### src/rtl/instruction_fetch_stage.sv
// instruction_fetch_stage: MIPS IF stage owning the PC, the fetch address and the IF/ID register.
// Define FETCH_PERF_CNT_EN to add the fetched/stall/flush performance counter outputs.
module instruction_fetch_stage #(
    parameter logic [31:0] RESET_PC   = 32'h0,
    parameter int          IMEM_BYTES = 128
) (
    input  logic        clk,
    input  logic        rst,
    input  logic        stall,
    input  logic        flush,
    input  logic        branch_taken,
    input  logic [31:0] branch_target,
    input  logic        jump,
    input  logic [31:0] jump_target,
    output logic [31:0] imem_pc,
    input  logic [31:0] imem_inst,
    output logic [31:0] if_id_inst,
    output logic [31:0] if_id_pc4,
    output logic        if_id_valid
`ifdef FETCH_PERF_CNT_EN
    ,
    output logic [31:0] perf_fetched,
    output logic [31:0] perf_stalls,
    output logic [31:0] perf_flushes
`endif
);

    // Wraps addresses modulo the memory size and forces word alignment in one mask.
    localparam logic [31:0] ADDR_MASK = (32'(IMEM_BYTES) - 32'd1) & ~32'd3;

    logic [31:0] pc;
    logic [31:0] pc_seq;
    logic [31:0] next_pc;
    logic        redirect;
    logic        bubble;

    assign pc_seq   = (pc + 32'd4) & ADDR_MASK;
    assign redirect = branch_taken | jump;
    assign bubble   = redirect | flush;
    assign imem_pc  = pc;

    always_comb begin
        next_pc = pc_seq;
        if (branch_taken) begin
            next_pc = branch_target & ADDR_MASK;
        end else if (jump) begin
            next_pc = jump_target & ADDR_MASK;
        end else if (stall) begin
            next_pc = pc;
        end
    end

    // A redirect or flush bubbles IF/ID even under stall: the held ID instruction is on the wrong path.
    always_ff @(posedge clk) begin
        if (rst) begin
            pc          <= RESET_PC;
            if_id_inst  <= 32'h0;
            if_id_pc4   <= 32'h0;
            if_id_valid <= 1'b0;
        end else begin
            pc <= next_pc;
            if (bubble) begin
                if_id_inst  <= 32'h0;
                if_id_pc4   <= 32'h0;
                if_id_valid <= 1'b0;
            end else if (!stall) begin
                if_id_inst  <= imem_inst;
                if_id_pc4   <= pc_seq;
                if_id_valid <= 1'b1;
            end
        end
    end

`ifdef FETCH_PERF_CNT_EN
    always_ff @(posedge clk) begin
        if (rst) begin
            perf_fetched <= 32'h0;
            perf_stalls  <= 32'h0;
            perf_flushes <= 32'h0;
        end else begin
            if (!bubble && !stall) begin
                perf_fetched <= perf_fetched + 32'd1;
            end
            if (stall && !redirect) begin
                perf_stalls <= perf_stalls + 32'd1;
            end
            if (bubble) begin
                perf_flushes <= perf_flushes + 32'd1;
            end
        end
    end
`endif

endmodule

### config.mk
export PLATFORM = asap7
export DESIGN_NAME = instruction_fetch_stage
export DESIGN_NICKNAME = d
export VERILOG_FILES = /design/src/rtl/instruction_fetch_stage.sv
export SDC_FILE = /design/constraint.sdc
export NUM_CORES = 1
export LEC_CHECK = 0
export ABC_AREA = 1
export BUFFER_PORTS_ARGS = -buffer_cell BUFx4_ASAP7_75t_R
export CORE_MARGIN = 1
export CORE_UTILIZATION = 35
export CORNER = BC
export DETAILED_ROUTE_END_ITERATION = 16
export PLACE_DENSITY = 0.67
export SYNTH_ARGS = -nofsm -noshare
export SYNTH_HDL_FRONTEND = slang
export SYNTH_SLANG_ARGS = --single-unit
### constraint.sdc
# times in ps, capacitances in fF
create_clock -name clk -period 290 [get_ports clk]
set_input_delay 58 -clock clk [delete_from_list [all_inputs] [get_ports clk]]
set_output_delay 58 -clock clk [all_outputs]
set_load 10 [all_outputs]
==> flow_results.org, run 1 <==
** Run status
- The flow ran to the end, and the final reports show no timing, DRC or antenna violations.

** Yosys
- Synthesis produced a netlist whose cell count is 311.
- Synth Warn # :: 1
- The share of the Yosys chip area taken by registers is 0.347.
- The share of synthesized area in the top cell type comes to 0.347.
- Number of distinct library cells after synthesis :: 25
- Top cell type by total area after synthesis :: DFFHQNx1
- A synthesized cell averages 0.116 um^2.
- The mapped netlist covers 36.1 um^2.
- After synthesis, the cell types taking the most area are DFFHQNx1 (35%), BUFx2 (11%), AO21x1 (9.2%).
- After synthesis the netlist holds a flip-flop and latch count of 43.

** Min path
- The min-delay analysis places its worst path in the category in -> reg.

** Die
- Die span in x :: 12.2 um
- The initial utilization of the core area, before any placement, comes to 0.358.
- Area of the core :: 101 um^2
- Standard-cell rows :: 37
- The die covers 148 um^2.
- Vertical die dimension :: 12.2 um
- 199 I/O pins were placed.

** STA
- RSZ-0062 raised after global routing :: no
- Adding up every negative setup slack in the final design gives 0 ps.
- Clock period minus final worst setup slack :: 198 ps
- Max Clock Freq :: 5.04 GHz
- Setup violations remaining at the end of the flow were counted as 0.
- Clock Skew :: 3.03 ps
- Max-slew violation total from the final report :: 0
- Worst-Margin Slew :: 83.8 ps
- Number of failing hold endpoints at the final stage :: 0
- In this run the tightest slew margin relative to its limit is 0.738.
- Period utilization :: 0.684

** Placement
- Final HPWL from detailed placement :: 528 um
- The count of buffers added on input and output ports is 90.
- Cell count after placement :: 462
- Routability congestion estimate :: 0.511

** CTS
- Clock-pin slew was measured on the worst setup and hold paths at 29 ps.
- The H-tree was split into 2 levels.
- In this run, post-CTS hold repair placed 0 buffers.
- Counting every sink on the clock net gives 43.
- Number of setup buffers added after CTS :: 0
- Clock latency at the later pin of the worst-skew pair :: 40 ps
- Total CTS buffers :: 5
- TritonCTS built the clock tree.
- Clock tree synthesis selected as its root buffer the cell BUFx2.
- Maximum root-to-sink buffer count :: 2
- In this run, post-CTS repair resized a total of 0 instances.

** Finish
- Area of the multi-input gates :: 15.3 um^2
- Non-filler cells, final :: 470
- Compared with the post-synthesis result, the final layout area differs by 24.8%.
- Final net count :: 497
- Sequential cell area :: 12.5 um^2
- 0 antenna diodes ended up in the layout.
- Filler instances :: 523
- Share of cells above drive strength 1 :: 0.386

** GRT
- The total overflow left after global routing is 0.
- Largest net degree at the start of global routing :: 39
- The via count of the first global-routing pass is 2521.
- Across every metal layer, demand over resource in global routing totals 0.0545.
- Global-route wire length before repair :: 1080 um

** Drt
- Number of DRC violations after detailed-routing iteration 0 :: 46
- Routed wirelength normalized by instance count :: 1.40 um
- Total vias in the final route :: 2373
- The count of nets left with antenna violations once routing finished came out at 0.
- After detailed routing, the number of remaining DRC violations is 0.
- Number of iterations in the first detailed-routing pass :: 3
- Using the TritonRoute via totals, the vias-per-cell ratio works out to 5.05.
- Total Routed Length :: 658 um

** Pwr
- In this run the power density over the cells is 12300 nW/um^2.
- Leak :: 27.8 nW
- Peak supply drop :: 3.74 mV

** Critical path
- Cells along the critical path :: INVx2, BUFx4
- Required time of the critical path :: 232 ps
- For the worst setup path, the data arrival time is 140 ps.
- Crit path largest cell delay :: 53 ps
- In this run the worst path has a maximum fanout of 4.
- Category of the most critical setup path :: reg -> out
- The number of buffers and inverters on the critical path is 2.
- STA classifies the critical path startpoint as a register.
- Crit. End Element :: output port
- Cell with the biggest individual delay on the critical path :: DFFHQNx1
- Grouping stages by cell kind, the critical path spends the most delay in flip-flops.

** Run
- Max_cap viols :: 0
-- power breakdown --
group          internal [W]  switching, W
clock             0.0000936     0.0000735
sequential         0.000228    0.00000401
combinational     0.0000475      0.000107
-- per-layer routing --
| metal | GRT usage | up-vias | routed length [um] |
|---|---|---|---|
| M7 | 0 | - | 0 |
| M6 | 0 | 0 | 0 |
| M5 | 0.0317 | 0 | 65 |
| M4 | 0.0357 | 75 | 91 |
| M3 | 0.0941 | 178 | 255 |
| M2 | 0.111 | 1124 | 246 |
| M1 | - | 996 | - |
-- cells in the mapped netlist --
cell,count
AND2x2,15
AND2x4,20
AND3x4,1
AO21x1,38
AOI21x1,9
BUFx12f,3
BUFx2,55
BUFx3,4
BUFx4f,1
BUFx6f,5
DFFHQNx1,43
INVx1,47
INVx2,2
INVx3,1
NAND2x1,6
NAND2x2,1
NAND3x1,1
NOR2x1,38
NOR2x2,1
OA211x2,3
OA21x2,7
OAI21x1,7
TIELOx1,1
XNOR2x2,1
XOR2x2,1
-- per-stage QoR --
step	hold slack [ps]	worst slack, ps	power [W]	area (um^2)	utilization
floorplan	47.6	129	0.000382	38.4	-
global placement	45.9	76.7	0.000394	44.0	0.436
detailed placement	45.8	75.7	0.000394	44.0	0.436
CTS	26.7	90.0	0.000559	45.1	0.447
global route	25.2	85.5	0.000570	45.1	0.447
finish	28.5	91.6	0.000553	45.1	0.447
-- flip-flops by register name, summed over array words and instances (netlist names) --
name and cells:
if_id_inst 32, if_id_pc4 5, if_id_valid 1, imem_pc 5
-- placed cells by master (no fill, tap or decap), types with 2 or more instances in the layout --
cell type | netlist | final
OA21x2 | 7 | 7
BUFx4 | 0 | 90
AO21x1 | 38 | 38
AND2x4 | 20 | 20
TIELOx1 | 1 | 54
BUFx2 | 55 | 5
NOR2x1 | 38 | 38
INVx2 | 2 | 2
OAI21x1 | 7 | 7
AOI21x1 | 9 | 9
DFFHQNx1 | 43 | 43
OA211x2 | 3 | 3
BUFx12 | 0 | 3
INVx1 | 47 | 47
AND2x2 | 15 | 15
NAND2x1 | 6 | 6
-- worst paths after layout --
check	cells past startpoint	from	to	slack [ps]
setup / recovery	2	imem_pc[2]$_SDFFE_PP0P_	imem_pc[2]	92
hold / removal	2	rst	imem_pc[2]$_SDFFE_PP0P_	28
setup reg to reg	4	imem_pc[2]$_SDFFE_PP0P_	if_id_pc4[5]$_SDFFE_PP0N_	146
hold reg to reg	2	if_id_valid$_SDFFE_PP0N_	if_id_valid$_SDFFE_PP0N_	47
-- layout make-up --
| cell class | count | share of cell area |
|---|---|---|
| flip-flops and latches | 43 | 0.278 |
| tie cells | 54 | 0.0524 |
| clock buffers | 8 | 0.0236 |
| repair buffers | 92 | 0.209 |
| inverters | 50 | 0.0498 |
| multi-input cells | 149 | 0.339 |
| well taps | 74 | 0.0479 |
-- kinds of logic after synthesis --
| family | after synthesis | synth area share |
|---|---|---|
| DFF | 43 | 0.347 |
| and+or+nand+nor | 83 | 0.242 |
| other | 1 | 0.00121 |
| buffers and inverters | 118 | 0.228 |
| AOI/OAI and AO/OA | 64 | 0.173 |
| xor gates and xnor gates | 2 | 0.00888 |
(Power assumes the default switching activity.)
==> inputs of run 2 (changes only) <==
Settings changed: PLACE_DENSITY 0.67 to 0.7.
Clock period 290 ps to 175 ps, I/O delays scaled along.
==> flow_results.org, run 2 (synthesis gave the netlist of run 1 again) <==
** Drt
- After detailed routing, the average wire length per cell comes to 1.35 um.
- M4 wire length :: 85 um
- The detail route stage leaves a number of antenna-violating nets equal to 0.
- Number of iterations in the first detailed-routing pass :: 2
- Via density :: 4.96
- Total Routed Length :: 648 um
- Routed length on M2 :: 250 um
- After detailed routing, the number of remaining DRC violations is 0.
- Total vias in the final route :: 2378
- In the detailed route, the total length drawn on M3 is 253 um.
- Number of DRC violations after detailed-routing iteration 0 :: 36

** Critical path
- CP Launch Point :: imem_pc[3]$_SDFFE_PP0P_
- Worst EP arrival :: 133 ps
- The critical path is of the reg -> out type.
- Start of the worst register-to-register path :: imem_pc[2]$_SDFFE_PP0P_
- Cells along the critical path :: INVx1, BUFx4
- Among all stages on the critical path, the largest delay is contributed by DFFHQNx1.
- Crit path largest cell delay :: 46 ps
- Worst path buffer plus inverter count :: 2
- In this run the worst path has a maximum fanout of 3.
- Crit. End Element :: output port
- Required time of the critical path :: 140 ps
- Critical path launch point type :: register
- In this design, the largest share of critical-path delay is due to flip-flops.

** Finish
- Area added between synthesis and finish :: 26.8%
- Most frequent cells in the layout :: BUFx4 (90), TIELOx1 (54), INVx1 (46)
- Share of cells above drive strength 1 :: 0.405
- Most flops, register :: if_id_inst
- 0 antenna diodes ended up in the layout.
- The final layout contains 506 nets.
- The register with the most flip-flops in the layout has 32 of them.
- The library cell used most frequently in the layout, excluding fill and tap cells, is BUFx4.
- Non-Filler Cell Area, Final :: 45.8 um^2
- After filler insertion, the fill cell instance count of the layout stands at 584.

** STA
- For the pin with the worst max-slew slack, the measured transition is 47.3 ps.
- Measured against its own limit, the worst slew margin works out to 0.852.
- Post-route setup TNS :: 0 ps
- Setup repair after global routing left no endpoint under its margin.
- Hold Worst Slack :: 5.09 ps
- Final setup violation count :: 0
- On the final layout, the worst clock skew is 2.23 ps.
- Timing would allow up to 5.97 GHz.
- Worst Setup Slack, final :: 7.50 ps
- The max-slew violation count came to 0.
- Counting I/O delays and the setup requirement, the final critical path takes 167 ps.
- Number of failing hold endpoints at the final stage :: 0
- Period utilization :: 0.957

** Placement
- Routability-driven placement finished with a final weighted congestion of 0.515.
- Post-Place Worst Slack :: 20.2 ps
- The wire-length estimate of the detail-placed layout is 549 um.
- Number of buffers inserted by port buffering :: 90
- DP Area :: 44.6 um^2

** GRT
- The first global-routing pass estimated 1060 um of wire.
- The via count of the first global-routing pass is 2470.
- Leftover overflow at the end of global routing :: 0
- Entering global routing, the biggest net connects 33 pins.
- Total global routing track utilization :: 0.0535

** Die
- Die outline area :: 148 um^2
- The core region is 101 um^2.
- Measured along the y axis, the die boundary spans 12.2 um.
- 199 I/O pins were placed.
- Standard-cell rows :: 37
- Initial core utilization :: 0.358
- The die is 12.2 um wide.

** Pwr
- Peak supply drop :: 4.80 mV
- Overall power of the completed layout :: 0.000864 W
- Dividing total power by cell area gives a power density of 18800 nW/um^2.
- Summed over all cells, the static leakage comes to 28.6 nW.

** CTS
- The clock passes through at most 2 buffers.
- The later pin in the worst-skew pair is clocked with a latency of 39 ps.
- TritonCTS built the clock tree.
- Clk slew on worst S/H paths :: 29 ps
- Counting the buffers created by CTS gives 5.
- The tree is rooted in a BUFx2.
- For this design, the sink count on the clock tree is 43.
- CTS built an H-tree with a depth of 2.

** Min path
- Type of the tightest min-delay check :: in -> reg
- Min-delay src :: rst

** Run
- Max_cap viols :: 0

** Run status
- The flow ran to the end, and the final reports show no timing, DRC or antenna violations.
## run 2: where the power goes
group | internal (W) | switching, W | leakage (nW)
logic | 0.0000846 | 0.000179 | 20.9
clock network | 0.0000945 | 0.000122 | 0.582
registers | 0.000378 | 0.00000571 | 7.10
## run 2: path summary, 6_finish.rpt
check                              end  slack, ps  depth (start not counted)
max                         imem_pc[3]          8                          2
min            imem_pc[2]$_SDFFE_PP0P_          5                          2
max reg2reg  if_id_pc4[5]$_SDFFE_PP0N_         32                          5
min reg2reg   if_id_valid$_SDFFE_PP0N_         47                          2
## run 2: stage by stage
stage               utilization  cells
floorplan                     -    364
global placement          0.443    467
detailed placement        0.443    467
CTS                       0.450    475
global route              0.454    479
finish                    0.454    479
## run 2: area by class of cell
cell class,count,area [um^2],share of cell area
multi-input cells,149,15.3,0.334
flip-flops and latches,43,12.6,0.274
repair buffers,101,10.4,0.227
tie cells,54,2.36,0.0516
inverters,50,2.26,0.0493
well taps,74,2.16,0.0471
clock buffers,7,0.714,0.0156
clock inverters,1,0.0729,0.00159
## run 2: repair_timing
item	CTS	global route
gates resized for setup	1	1
setup buffers	0	4
hold endpoints to repair	0	0
hold buffers	0	0
setup endpoints to repair	1	4
gates cloned	0	0
## run 2: metal layers
layer | track usage | part of all wire
M4 | 0.0379 | 0.13
M5 | 0.0297 | 0.091
M2 | 0.112 | 0.39
M7 | 0 | 0
M6 | 0 | 0
M3 | 0.0885 | 0.39
==> inputs of run 3 (changes only) <==
Settings changed: CORE_UTILIZATION 35 to 43, PLACE_DENSITY 0.7 to 0.8, SETUP_SLACK_MARGIN from default to 10.0.
Clock period 175 ps to 180 ps, I/O delays scaled along.
==> flow_results.org, run 3 (synthesis gave the netlist of run 1 again) <==
** GRT
- Global routing finished with a remaining overflow of 0.
- Entering global routing, the biggest net connects 16 pins.
- Global-route wire length before repair :: 1060 um
- The via count of the first global-routing pass is 2465.
- Across every metal layer, demand over resource in global routing totals 0.0650.

** Drt
- DRC violation count after routing :: 0
- After detailed routing, the total wire length is 655 um.
- Number of iterations in the first detailed-routing pass :: 3
- After detailed routing, the M4 layer carries 93 um of wire.
- The count of nets left with antenna violations once routing finished came out at 0.
- Routed wirelength normalized by instance count :: 1.38 um
- In the routed layout, each cell is associated on average with a via count of 5.10.
- In the detailed route, the total length drawn on M3 is 267 um.
- The first routing iteration left 28 violations.
- Total vias in the final route :: 2411
- In the final routing, the length of wire on M2 measures 228 um.

** STA
- Dividing the final minimum period by the clock period gives 0.908.
- Clock period minus final worst setup slack :: 164 ps
- For the pin with the worst max-slew slack, the measured transition is 35.3 ps.
- Max Clock Freq :: 6.12 GHz
- Hold Worst Slack :: 7.42 ps
- Adding up every negative setup slack in the final design gives 0 ps.
- Clock Skew :: 3.01 ps
- Number of failing hold endpoints at the final stage :: 0
- The max-slew violation count is 0.
- Setup repair after global routing left no endpoint under its margin.
- Worst-case headroom to the max-slew limit :: 0.890
- Setup violations remaining at the end of the flow were counted as 0.

** Finish
- Most flops, register :: if_id_inst
- Most frequent cells in the layout :: BUFx4 (89), TIELOx1 (54), INVx1 (47)
- Share of cells above drive strength 1 :: 0.405
- Flip-flop count of the largest register after layout :: 32
- At the end of the flow, the number of nets in the layout was 509.
- Filler instances :: 437
- Sequential cell area :: 12.6 um^2
- Area of the multi-input gates :: 15.3 um^2
- Once layout is complete, the utilization of the core stands at 0.562.
- From synthesis to final layout, the design area changed by 26.6%.
- The library cell used most frequently in the layout, excluding fill and tap cells, is BUFx4.
- Antenna diode instance count :: 0

** CTS
- The later pin in the worst-skew pair is clocked with a latency of 39 ps.
- Number of hold buffers added after CTS :: 0
- Clk slew on worst S/H paths :: 27 ps
- Deepest level of the CTS H-tree :: 2
- Maximum root-to-sink buffer count :: 2
- The clock drives 43 sinks.
- In this run, CTS created clock tree buffers numbering 5.
- Buffer cell driving the clock tree root :: BUFx2
- TritonCTS built the clock tree.

** Die
- The initial utilization of the core area, before any placement, comes to 0.444.
- Count of boundary I/O pins :: 199
- From bottom edge to top edge, the die measures 11.2 um.
- Standard-cell rows :: 33
- The die is 11.2 um wide.
- The die covers 125 um^2.
- The total area inside the core boundary comes to 81.3 um^2.

** Critical path
- Crit. End Element :: output port
- The critical path goes through INVx1, BUFx4.
- By startpoint and endpoint, the worst setup path is classified as reg -> out.
- Critical path launch point type :: register
- Required time of the critical path :: 144 ps
- Highest net fanout along the worst path :: 3
- Cell with the biggest individual delay on the critical path :: DFFHQNx1
- At the worst endpoint, the arrival time is 128 ps.
- Crit path largest cell delay :: 42 ps

** Pwr
- Overall power of the completed layout :: 0.000796 W
- In this run the power density over the cells is 17400 nW/um^2.
- The analysis attributes to cell leakage a power of 28.8 nW.
- Across the VDD grid, the largest voltage drop is 3.32 mV.

** Placement
- Number of buffers inserted by port buffering :: 90
- The congestion estimate from routability-driven global placement came to 0.527.
- Detailed placement ended at an HPWL of 554 um.

** Run status
- Result of the run :: complete, no violations

** Run
- Max_cap viols :: 0

** Min path
- In this run the worst hold path is classified as in -> reg.
-- run 3: cell types whose count changed in the layout (fill, tap and decap cells not counted), sizes merged --
cell  change
BUF       +2
-- run 3: final cells by class --
type,instances,share of cell area
well taps,66,0.0421
multi-input cells,149,0.335
flip-flops and latches,43,0.274
tie cells,54,0.0516
clock buffers,6,0.00956
clock inverters,1,0.00159
inverters,50,0.0491
repair buffers,104,0.237
-- run 3: where the power goes --
group,switching (W),internal (W),leakage [nW]
logic,0.000176,0.0000855,21.3
clock network,0.000115,0.0000480,0.310
registers,0.00000466,0.000367,7.10
-- run 3: final timing paths --
| check | endpoint | startpoint | slack (ps) | cells after the start |
|---|---|---|---|---|
| max reg2reg | if_id_pc4[5]$_SDFFE_PP0N_ | imem_pc[2]$_SDFFE_PP0P_ | 36 | 5 |
| max | imem_pc[4] | imem_pc[4]$_SDFFE_PP0P_ | 16 | 2 |
| min | imem_pc[2]$_SDFFE_PP0P_ | rst | 7 | 2 |
| min reg2reg | if_id_valid$_SDFFE_PP0N_ | if_id_valid$_SDFFE_PP0N_ | 47 | 2 |
-- run 3: stage by stage --
step                instance area (um^2)  worst slack [ps]  instances
detailed placement                  44.8              22.0        461
global placement                    44.8              23.1        461
finish                              45.7              16.5        473
floorplan                           38.4              26.8        364
global route                        45.7              10.8        473
CTS                                 45.5              13.0        471
-- run 3: timing repair --
action                     4_1_cts  5_1_grt
resized for setup                1        1
hold endpoints to repair         0        0
cloned                           0        0
setup buffers                    3        2
setup endpoints to repair        3        3
-- run 3: per-layer routing --
metal,GRT usage,part of all wire,vias to the layer above
M1,-,-,1019
M2,0.125,0.35,1134
M3,0.114,0.41,172
M4,0.0448,0.14,86
M5,0.0394,0.099,0
M6,0,0,0
M7,0,0,-
-- run 3: worst max-delay path: cells and delay by family, from the launching register on --
family                 cells  cell delay [ps]
buffers and inverters      2               45
DFF                        1               42
